File: src/rtl/counter_access_ctrl.sv
// Round-robin arbiter that lends one shared up/down counter to two requesters,
// stepping it one enable pulse at a time toward each requester's target.
module counter_access_ctrl #(
  parameter int WIDTH         = 4,
  parameter int TIMEOUT_STEPS = 16
) (
  input  logic             clk,
  input  logic             reset,
  input  logic [1:0]       req,
  input  logic [WIDTH-1:0] tgt0,
  input  logic [WIDTH-1:0] tgt1,
  output logic [1:0]       gnt,
  output logic [1:0]       ack,
  output logic             err,
  output logic             busy,
  input  logic [WIDTH-1:0] cnt_value,
  output logic             cnt_enable,
  output logic             cnt_up_down
);

  localparam int SW = $clog2(TIMEOUT_STEPS + 1);

  typedef enum logic [1:0] {IDLE, CMP, STEP, DONE} state_t;

  state_t           state_q, state_d;
  logic [1:0]       gnt_q, gnt_d;
  logic [1:0]       ack_q, ack_d;
  logic             err_q, err_d;
  logic             busy_q, busy_d;
  logic             en_q, en_d;
  logic             ud_q, ud_d;
  logic             last_gnt_q, last_gnt_d;
  logic [WIDTH-1:0] tgt_q, tgt_d;
  logic [SW-1:0]    steps_q, steps_d;
  logic             pick;

  // On contention the requester that was not served last wins.
  assign pick = (req == 2'b11) ? ~last_gnt_q : req[1];

  always_comb begin
    state_d    = state_q;
    gnt_d      = gnt_q;
    ack_d      = '0;
    err_d      = err_q;
    busy_d     = busy_q;
    en_d       = en_q;
    ud_d       = ud_q;
    last_gnt_d = last_gnt_q;
    tgt_d      = tgt_q;
    steps_d    = steps_q;
    case (state_q)
      IDLE: begin
        if (req != 2'b00) begin
          gnt_d      = pick ? 2'b10 : 2'b01;
          last_gnt_d = pick;
          tgt_d      = pick ? tgt1 : tgt0;
          steps_d    = '0;
          err_d      = 1'b0;
          busy_d     = 1'b1;
          state_d    = CMP;
        end
      end
      CMP: begin
        if (cnt_value == tgt_q) begin
          ack_d   = gnt_q;
          err_d   = 1'b0;
          state_d = DONE;
        end else if (steps_q == SW'(TIMEOUT_STEPS)) begin
          ack_d   = gnt_q;
          err_d   = 1'b1;
          state_d = DONE;
        end else begin
          ud_d    = (tgt_q > cnt_value);
          en_d    = 1'b1;
          steps_d = steps_q + SW'(1);
          state_d = STEP;
        end
      end
      STEP: begin
        // The counter moves on the edge closing this cycle; CMP then sees it.
        en_d    = 1'b0;
        state_d = CMP;
      end
      DONE: begin
        gnt_d   = '0;
        err_d   = 1'b0;
        busy_d  = 1'b0;
        state_d = IDLE;
      end
      default: state_d = IDLE;
    endcase
  end

  always_ff @(posedge clk or posedge reset) begin
    if (reset) begin
      state_q    <= IDLE;
      gnt_q      <= '0;
      ack_q      <= '0;
      err_q      <= 1'b0;
      busy_q     <= 1'b0;
      en_q       <= 1'b0;
      ud_q       <= 1'b1;
      last_gnt_q <= 1'b1;
      tgt_q      <= '0;
      steps_q    <= '0;
    end else begin
      state_q    <= state_d;
      gnt_q      <= gnt_d;
      ack_q      <= ack_d;
      err_q      <= err_d;
      busy_q     <= busy_d;
      en_q       <= en_d;
      ud_q       <= ud_d;
      last_gnt_q <= last_gnt_d;
      tgt_q      <= tgt_d;
      steps_q    <= steps_d;
    end
  end

  assign gnt         = gnt_q;
  assign ack         = ack_q;
  assign err         = err_q;
  assign busy        = busy_q;
  assign cnt_enable  = en_q;
  assign cnt_up_down = ud_q;

endmodule

File: config.mk
export PLATFORM = ihp-sg13g2
export DESIGN_NAME = counter_access_ctrl
export DESIGN_NICKNAME = d
export VERILOG_FILES = /design/src/rtl/counter_access_ctrl.sv
export SDC_FILE = /design/constraint.sdc
export NUM_CORES = 1
export LEC_CHECK = 0
export ABC_AREA = 1
export BUFFER_PORTS_ARGS = -buffer_cell sg13g2_buf_2
export CAP_MARGIN = 5
export CORE_AREA = 20 20 83 86
export DETAILED_ROUTE_END_ITERATION = 8
export DIE_AREA = 0 0 103 106
export PLACE_DENSITY = 0.73
export REMOVE_ABC_BUFFERS = 1
export SLEW_MARGIN = 20
export SYNTH_ARGS = -nofsm -noshare
export SYNTH_HDL_FRONTEND = slang
export SYNTH_SLANG_ARGS = --single-unit
File: constraint.sdc
create_clock -name clk -period 1.1 [get_ports clk]
set_clock_uncertainty 0.1 [all_clocks]
set_input_delay 0.11 -clock clk [delete_from_list [all_inputs] [get_ports clk]]
set_output_delay 0.11 -clock clk [all_outputs]
set_load 0.01 [all_outputs]
==> results.toml, run 1 <==
[timing]
hold_violations = 0
maxSlewViolCount = 0
timing.final.crit_share_pct = 94.8
setup_viol = 0
rsz0062_at_grt = "true"
worst_slew_pin_slew_ns = 0.212
relSlewSlack_pct = 91.5
max_clock_freq_mhz = 959
drv_fanout = 0
finalSetupTns_ns = 0
final.min_clock_period_ns = 1.04

[drt]
drt-total-wl_mm = 3.49
routed-wl-metal3_mm = 1.33
maxUsedRoutingLayer = "Metal4"
metal2Wirelength_mm = 2.11
drc = 0
antenna_left = 0
wl_metal4_um = 44
vias = 900
dr.pass1.iters = 4
wl_per_cell_um = 20.5
avgViaCountPerCell = 5.29
drtIter0Drc = 86

[setup_path]
cp-start-kind = "flop"
slowest_delay_ns = 0.20
critical_path.top_delay_family = "simple AND/OR/NAND/NOR gates"
crit_type = "reg -> reg"
critPathRequiredTime_ns = 1.08
arrival_ns = 1.02
crit_path_cell_trace = "inv_1 -> nand4_1 -> nand3_1 -> buf_4 -> nand2_2 -> nand2_1 -> nand2_1"
critPathBufInv = 2
worstPathMaxFanout = 8
critPathCaptureType = "flop"
crit_path_frequent_cell = "nand2_1"
crit_slowest_cell = "dfrbpq_1"

[power]
leakagePower_nw = 104
p_total_mw = 2.52
power_density_nw_per_um2 = 1110
vdd_drop_max_mv = 9.88

[floorplan]
num_rows = 16
core-area_um2 = 3770
boundaryPins = 24
die_h_um = 106
start_util_pct = 50.5
die_area_um2 = 10900
nWellTaps = 0
die_w_um = 103

[final_layout]
drive_above_1_share_pct = 27.6
final_nets = 188
syn_to_final_growth_pct = 19.1
layout_common_cells = "nand2_1, buf_2, inv_1"
nFillCells = 219
num_antenna_cells = 0
mostFrequentLayoutCell = "nand2_1"

[clocking]
clock_latency_ns = 0.20
cts_tree = "built"
cts_buffers = 5
cts_root_buf = "buf_2"
htreeDepth = 2
cts_buffer_depth = 2
clkSlewWorstSetupHoldPaths_ns = 0.06
clock-sinks = 20

[global_route]
grt_max_degree = 9
gr-total-overflow = 0
grt_pass1_wl_mm = 5.62
grt_use_total_pct = 4.86
grt_pass1_vias = 932
antenna_found_initial = 0

[status]
status = "finished, final reports clean"

[synth]
ys_warn_count = 1
synth_area_um2 = 1910
synth_ff_type = "dfrbpq_1"
synth_cells = 133
yosysSeqAreaShare_pct = 51.4
ys_seq_elements = 20
synth.distinct_cells = 21
avgSynthCellArea_um2 = 14.3

[place]
io_buffers = 23
gp_congestion = 0.524
dp_hpwl_mm = 2.71

[min_path]
hold_class = "in -> reg"

[run]
cap_violations = 0
==> synthesized netlist by cell type, types with 3 or more instances <==
cell	instances	share of area (%)
nand2_1	33	13
nand3_1	9	4.3
nand2_2	6	3.4
nor3_1	3	1.4
dfrbpq_1	20	51
nor2_2	5	2.9
o21ai_1	7	3.3
a22oi_1	3	1.7
nor2_1	9	3.4
inv_1	21	6.0
nand2b_1	3	1.4
==> repair_timing <==
| action | in CTS | in global routing |
|---|---|---|
| resized for setup | 0 | 1 |
| hold endpoints to repair | 2 | 2 |
| hold buffers | 2 | 3 |
| setup buffers | 0 | 2 |
| endpoints found under the setup margin | 0 | 8 |
==> per-stage QoR <==
step	utilization (%)	cells	worst slack (ns)	hold slack, ns	instance area (um^2)
after CTS	58.1	165	0.00491	0.000563	2190
after global routing	60.2	170	-0.0320	0.00119	2270
after floorplan	-	131	0.153	0.121	1870
after global placement	56.1	158	0.0751	0.177	2120
final	60.2	170	0.0574	0.0127	2270
after detailed placement	56.1	158	0.0296	0.189	2120
==> cell families (layout without fill, tap and decap cells) <==
logic type / after synthesis / count (layout) / share of synthesized area [%]
flops: 20 / 20 / 51.4
buf+inv: 25 / 62 / 8.47
compound gates: 14 / 14 / 7.32
simple gates: 74 / 74 / 32.8
==> flip-flops by register name, indices dropped and copies added (netlist names) <==
| signal | cells |
|---|---|
| gnt | 2 |
| last_gnt_q | 1 |
| state_q | 2 |
| cnt_enable | 1 |
| tgt_q | 4 |
| ack | 2 |
| busy | 1 |
| err | 1 |
| steps_q | 5 |
| cnt_up_down | 1 |
==> per-layer routing <==
layer   track usage, %  vias up
Metal4               0        0
Metal2            13.3      387
Metal1               -      501
Metal5               0        -
Metal3            7.08       12
==> tightest hold or removal path, stage by stage <==
cell     delay (ns)
buf_2          0.05
nand2_1        0.05
nand3_1        0.04
==> where the power goes <==
group	total [mW]	switching, mW	internal [mW]
logic	0.816	0.458	0.359
registers	1.46	0.110	1.35
clock network	0.239	0.149	0.0903
==> layout make-up <==
cell class	count	area [um^2]	share of cell area [%]
Clock buffer	5	45.4	2.00
Inverter	23	129	5.67
Multi-Input combinational cell	88	773	34.0
Sequential cell	20	980	43.1
Timing Repair Buffer	34	345	15.2
==> final timing paths <==
| kind | from | endpoint | slack (ns) | cells past startpoint |
|---|---|---|---|---|
| hold / removal | tgt1[2] | tgt_q[2] | 0.01 | 3 |
| hold reg to reg | gnt[1] | ack[1] | 0.20 | 2 |
| setup / recovery | steps_q[2] | steps_q[3] | 0.06 | 7 |
| setup reg to reg | steps_q[2] | steps_q[3] | 0.06 | 7 |
| min in group asynchronous | reset | cnt_up_down | 0.19 | 2 |
| max in group asynchronous | reset | cnt_enable | 0.47 | 3 |
Note: power is estimated with default switching activity, not from simulation.
==> inputs of run 2 (changes only) <==
GPL_TIMING_DRIVEN = 0   (was default)
PLACE_DENSITY = 0.76   (was 0.73)
==> results.toml, run 2 (synthesis results as in run 1) <==
[status]
status = "finished, final reports clean"

[setup_path]
critPathRequiredTime_ns = 1.07
arrival_ns = 1.01
worstPathMaxFanout = 8
cp-start-kind = "flop"
crit_type = "reg -> reg"
critPathCaptureType = "flop"

[final_layout]
layout_common_cells = "nand2_1, buf_2, inv_1"
mostFrequentLayoutCell = "nand2_1"
syn_to_final_growth_pct = 18.6
final_nets = 187
largest_register_ffs = 5
drive_above_1_share_pct = 29.6
num_antenna_cells = 0
final_area_um2 = 2260
nFillCells = 203
finish.utilization_pct = 60.0
regMostFlops = "steps_q"
top_regs = "steps_q (5), tgt_q (4)"

[place]
gp_congestion = 0.563
placed_area_um2 = 2120
io_buffers = 23
dpl_worst_slack_ns = 0.00627
dp_hpwl_mm = 2.84

[timing]
finalSetupTns_ns = 0
max_clock_freq_mhz = 967
drv_fanout = 0
worst_slew_pin_slew_ns = 0.237
maxSlewViolCount = 0
rsz0062_at_grt = "true"
setup_viol = 0
relSlewSlack_pct = 90.6
timing.final.crit_share_pct = 94.0
fin_ws_ns = 0.0657
hold_violations = 0
final.min_clock_period_ns = 1.03

[drt]
vias = 921
dr.pass1.iters = 4
drc = 0
drtIter0Drc = 83
antenna_left = 0
drt-total-wl_mm = 3.60
wl_per_cell_um = 21.3
avgViaCountPerCell = 5.45

[global_route]
grt_pass1_wl_mm = 5.82
grt_max_degree = 9
grt_use_total_pct = 5.06
grt_pass1_vias = 922
gr-total-overflow = 0
antenna_found_initial = 0

[power]
clock_power_share_pct = 9.4
pwr-share-comb_pct = 32.5
pwr-share-seq_pct = 58.1
p_sw_mw = 0.738
vdd_drop_max_mv = 8.34
p_total_mw = 2.54
internal_power_mw = 1.81
power_density_nw_per_um2 = 1120
leakagePower_nw = 107
swShare_pct = 29.0

[clocking]
htreeDepth = 2
cts_buffer_depth = 2
cts_buffers = 5
clkSlewWorstSetupHoldPaths_ns = 0.06
cts_root_buf = "buf_2"
clock_latency_ns = 0.19
clock-sinks = 20
cts_tree = "built"

[floorplan]
start_util_pct = 50.5
core-area_um2 = 3770
die_h_um = 106
boundaryPins = 24
nWellTaps = 0
die_area_um2 = 10900
num_rows = 16
die_w_um = 103

[min_path]
hold_class = "in -> reg"

[run]
cap_violations = 0
run 2: metal layers:
layer / GRT usage (%) / up-vias / routed length (um)
Metal2: 14.6 / 397 / 2120
Metal5: 0 / - / 0
Metal1: - / 499 / -
Metal3: 6.81 / 25 / 1390
Metal4: 0 / 0 / 86
run 2: layout make-up:
cell class | instances | area, um^2 | area share, %
repair buffers | 33 | 327 | 14.4
inverters | 23 | 131 | 5.77
multi-input cells | 88 | 777 | 34.3
flip-flops and latches | 20 | 983 | 43.5
clock buffers | 5 | 45.4 | 2.00
run 2: worst paths after layout:
kind	start	endpoint	slack [ns]	depth (start not counted)
max	tgt_q[3]	steps_q[3]	0.07	9
min	tgt1[2]	tgt_q[2]	0.01	3
max reg2reg	tgt_q[3]	steps_q[3]	0.07	9
min reg2reg	cnt_enable	cnt_enable	0.21	2
max in group asynchronous	reset	ack[1]	0.54	3
min in group asynchronous	reset	steps_q[3]	0.21	3
run 2: what timing repair did:
action / CTS / global route
setup buffers: 1 / 0
hold buffers: 3 / 1
resized for setup: 0 / 6
endpoints found under the setup margin: 3 / 11
hold endpoints to repair: 3 / 1
pin swaps: 0 / 1
run 2: stage by stage:
stage / hold slack (ns) / cells
final: 0.0106 / 169
after global routing: 0.000808 / 169
after CTS: 0.00102 / 168
after detailed placement: 0.183 / 159
after global placement: 0.181 / 154
after floorplan: 0.121 / 131
run 2: worst max-delay path, stage by stage, from the launching register on:
cell and delay, ns:
dfrbpq_2 0.21, nand2b_2 0.10, nand2_2 0.05, nor2_2 0.07, nand2_2 0.07, nand3_1 0.05
buf_4 0.12, nand2_2 0.06, nand2_1 0.04, nand2_1 0.05
run 2: power by group through the flow:
stage          Sequential (mW)  Combinational [mW]  Clock (mW)
2_1_floorplan             1.47               0.529           0
3_3_place_gp              1.47               0.718           0
3_5_place_dp              1.48               0.770           0
4_1_cts                   1.47               0.802       0.248
5_1_grt                   1.50               0.911       0.276
6_report                  1.48               0.826       0.238
==> inputs of run 3 (changes only) <==
CTS_BUF_LIST = sg13g2_buf_16   (was default)
==> results.toml, run 3 (synthesis results as in run 1) <==
[run]
cap_violations = 0

[global_route]
grt_max_degree = 9
grt_pass1_vias = 906
grt_pass1_wl_mm = 5.78
antenna_found_initial = 0
gr-total-overflow = 0
grt_use_total_pct = 5.01

[setup_path]
crit_cells = 8
critical_path.top_delay_family = "simple AND/OR/NAND/NOR gates"
critPathCaptureType = "flop"
cp-start-kind = "flop"
crit_slowest_cell = "dfrbpq_1"
critPathRequiredTime_ns = 1.01
arrival_ns = 0.96
ff2ff_path_depth = 8
critPathBufInv = 1
startpoint = "tgt_q[3]"
r2r-end = "steps_q[3]"
r2r_start = "tgt_q[3]"
rrSetupSlack_ns = 0.05
crit_path_cell_trace = "nand2b_2 -> nand2_2 -> nor2_2 -> nand2_2 -> nand3_1 -> buf_1 -> nand3_1 -> nand2_1"
crit_type = "reg -> reg"
endpoint = "steps_q[3]"
slowest_delay_ns = 0.19
worstPathMaxFanout = 5

[floorplan]
start_util_pct = 50.5
die_h_um = 106
die_area_um2 = 10900
num_rows = 16
die_w_um = 103
boundaryPins = 24
core-area_um2 = 3770
nWellTaps = 0

[power]
pwr-share-seq_pct = 46.6
power_density_nw_per_um2 = 1340
swShare_pct = 25.4
pwr-share-comb_pct = 25.7
clock_power_share_pct = 27.7
internal_power_mw = 2.37
p_sw_mw = 0.807
leakagePower_nw = 105
vdd_drop_max_mv = 17.7

[timing]
hold_violations = 0
timing.final.crit_share_pct = 95.6
final.min_clock_period_ns = 1.05
max_clock_freq_mhz = 951
hold_ws_ns = 0.0607
relSlewSlack_pct = 90.7
worst_slew_pin_slew_ns = 0.233
drv_fanout = 0
maxSlewViolCount = 0
setup_viol = 0

[clocking]
clock_latency_ns = 0.13
cts_tree = "built"
cts_root_buf = "buf_16"
cts_hold_buf = 0
clkSlewWorstSetupHoldPaths_ns = 0.02
clock-sinks = 20
cts_buffer_depth = 2
cts_buffers = 5
htreeDepth = 2

[drt]
antenna_left = 0
drc = 0
vias = 925
wl_per_cell_um = 21.8
drtIter0Drc = 53
dr.pass1.iters = 4
avgViaCountPerCell = 5.57
drt-total-wl_mm = 3.61

[place]
io_buffers = 23
dp_hpwl_mm = 2.84
gp_congestion = 0.563

[final_layout]
regMostFlops = "steps_q"
final_nets = 184
top_regs = "steps_q (5), tgt_q (4)"
mostFrequentLayoutCell = "nand2_1"
num_antenna_cells = 0
finish.utilization_pct = 62.9
syn_to_final_growth_pct = 24.5
largest_register_ffs = 5
drive_above_1_share_pct = 28.3
layout_common_cells = "nand2_1, buf_2, inv_1"

[min_path]
hold_class = "in -> reg"

[status]
status = "finished, final reports clean"
==> run 3: timing repair <==
item | in CTS | in global routing
hold endpoints to repair | 0 | 0
resized for setup | 0 | 3
endpoints found under the setup margin | 0 | 10
setup buffers | 0 | 2
==> run 3: through the flow <==
step                cell area (um^2)  TNS [ns]  total power, mW  std cells  setup slack, ns
global route                    2380    -0.116             3.33        166          -0.0325
CTS                             2350         0             3.15        164          0.00483
detailed placement              2120         0             2.25        159          0.00627
floorplan                       1870         0             2.00        131            0.153
global placement                2080         0             2.19        154           0.0487
finish                          2380         0             3.17        166           0.0484
==> run 3: tightest hold or removal path, stage by stage <==
cell     delay [ns]
buf_2          0.06
nand2_1        0.03
nand3_1        0.05
==> run 3: per-layer routing <==
layer | GRT usage (%) | up-vias | routed length [um]
Metal4 | 0.184 | 0 | 144
Metal5 | 0 | - | 0
Metal2 | 14.3 | 393 | 2120
Metal3 | 6.71 | 34 | 1350
Metal1 | - | 498 | -
==> run 3: layout make-up <==
type                    count  area, um^2
multi-input cells          88         777
repair buffers             30         263
fillers                   192        1400
flip-flops and latches     20         980
clock buffers               5         227
inverters                  23         129
==> run 3: power by group through the flow <==
stage	Combinational, mW	Clock, mW	Sequential [mW]
4_1_cts	0.775	0.893	1.48
2_1_floorplan	0.529	0	1.47
3_3_place_gp	0.718	0	1.47
6_report	0.814	0.880	1.48
5_1_grt	0.904	0.916	1.51
3_5_place_dp	0.770	0	1.48
==> run 3: worst min path at each step <==
| stage | depth (start not counted) | to | start |
|---|---|---|---|
| final | 3 | tgt_q[2] | tgt0[2] |
| after global routing | 3 | tgt_q[1] | tgt0[1] |
| after CTS | 3 | tgt_q[1] | tgt0[1] |
| after detailed placement | 2 | ack[1] | gnt[1] |
| after global placement | 2 | ack[1] | gnt[1] |
| after floorplan | 2 | tgt_q[1] | tgt0[1] |
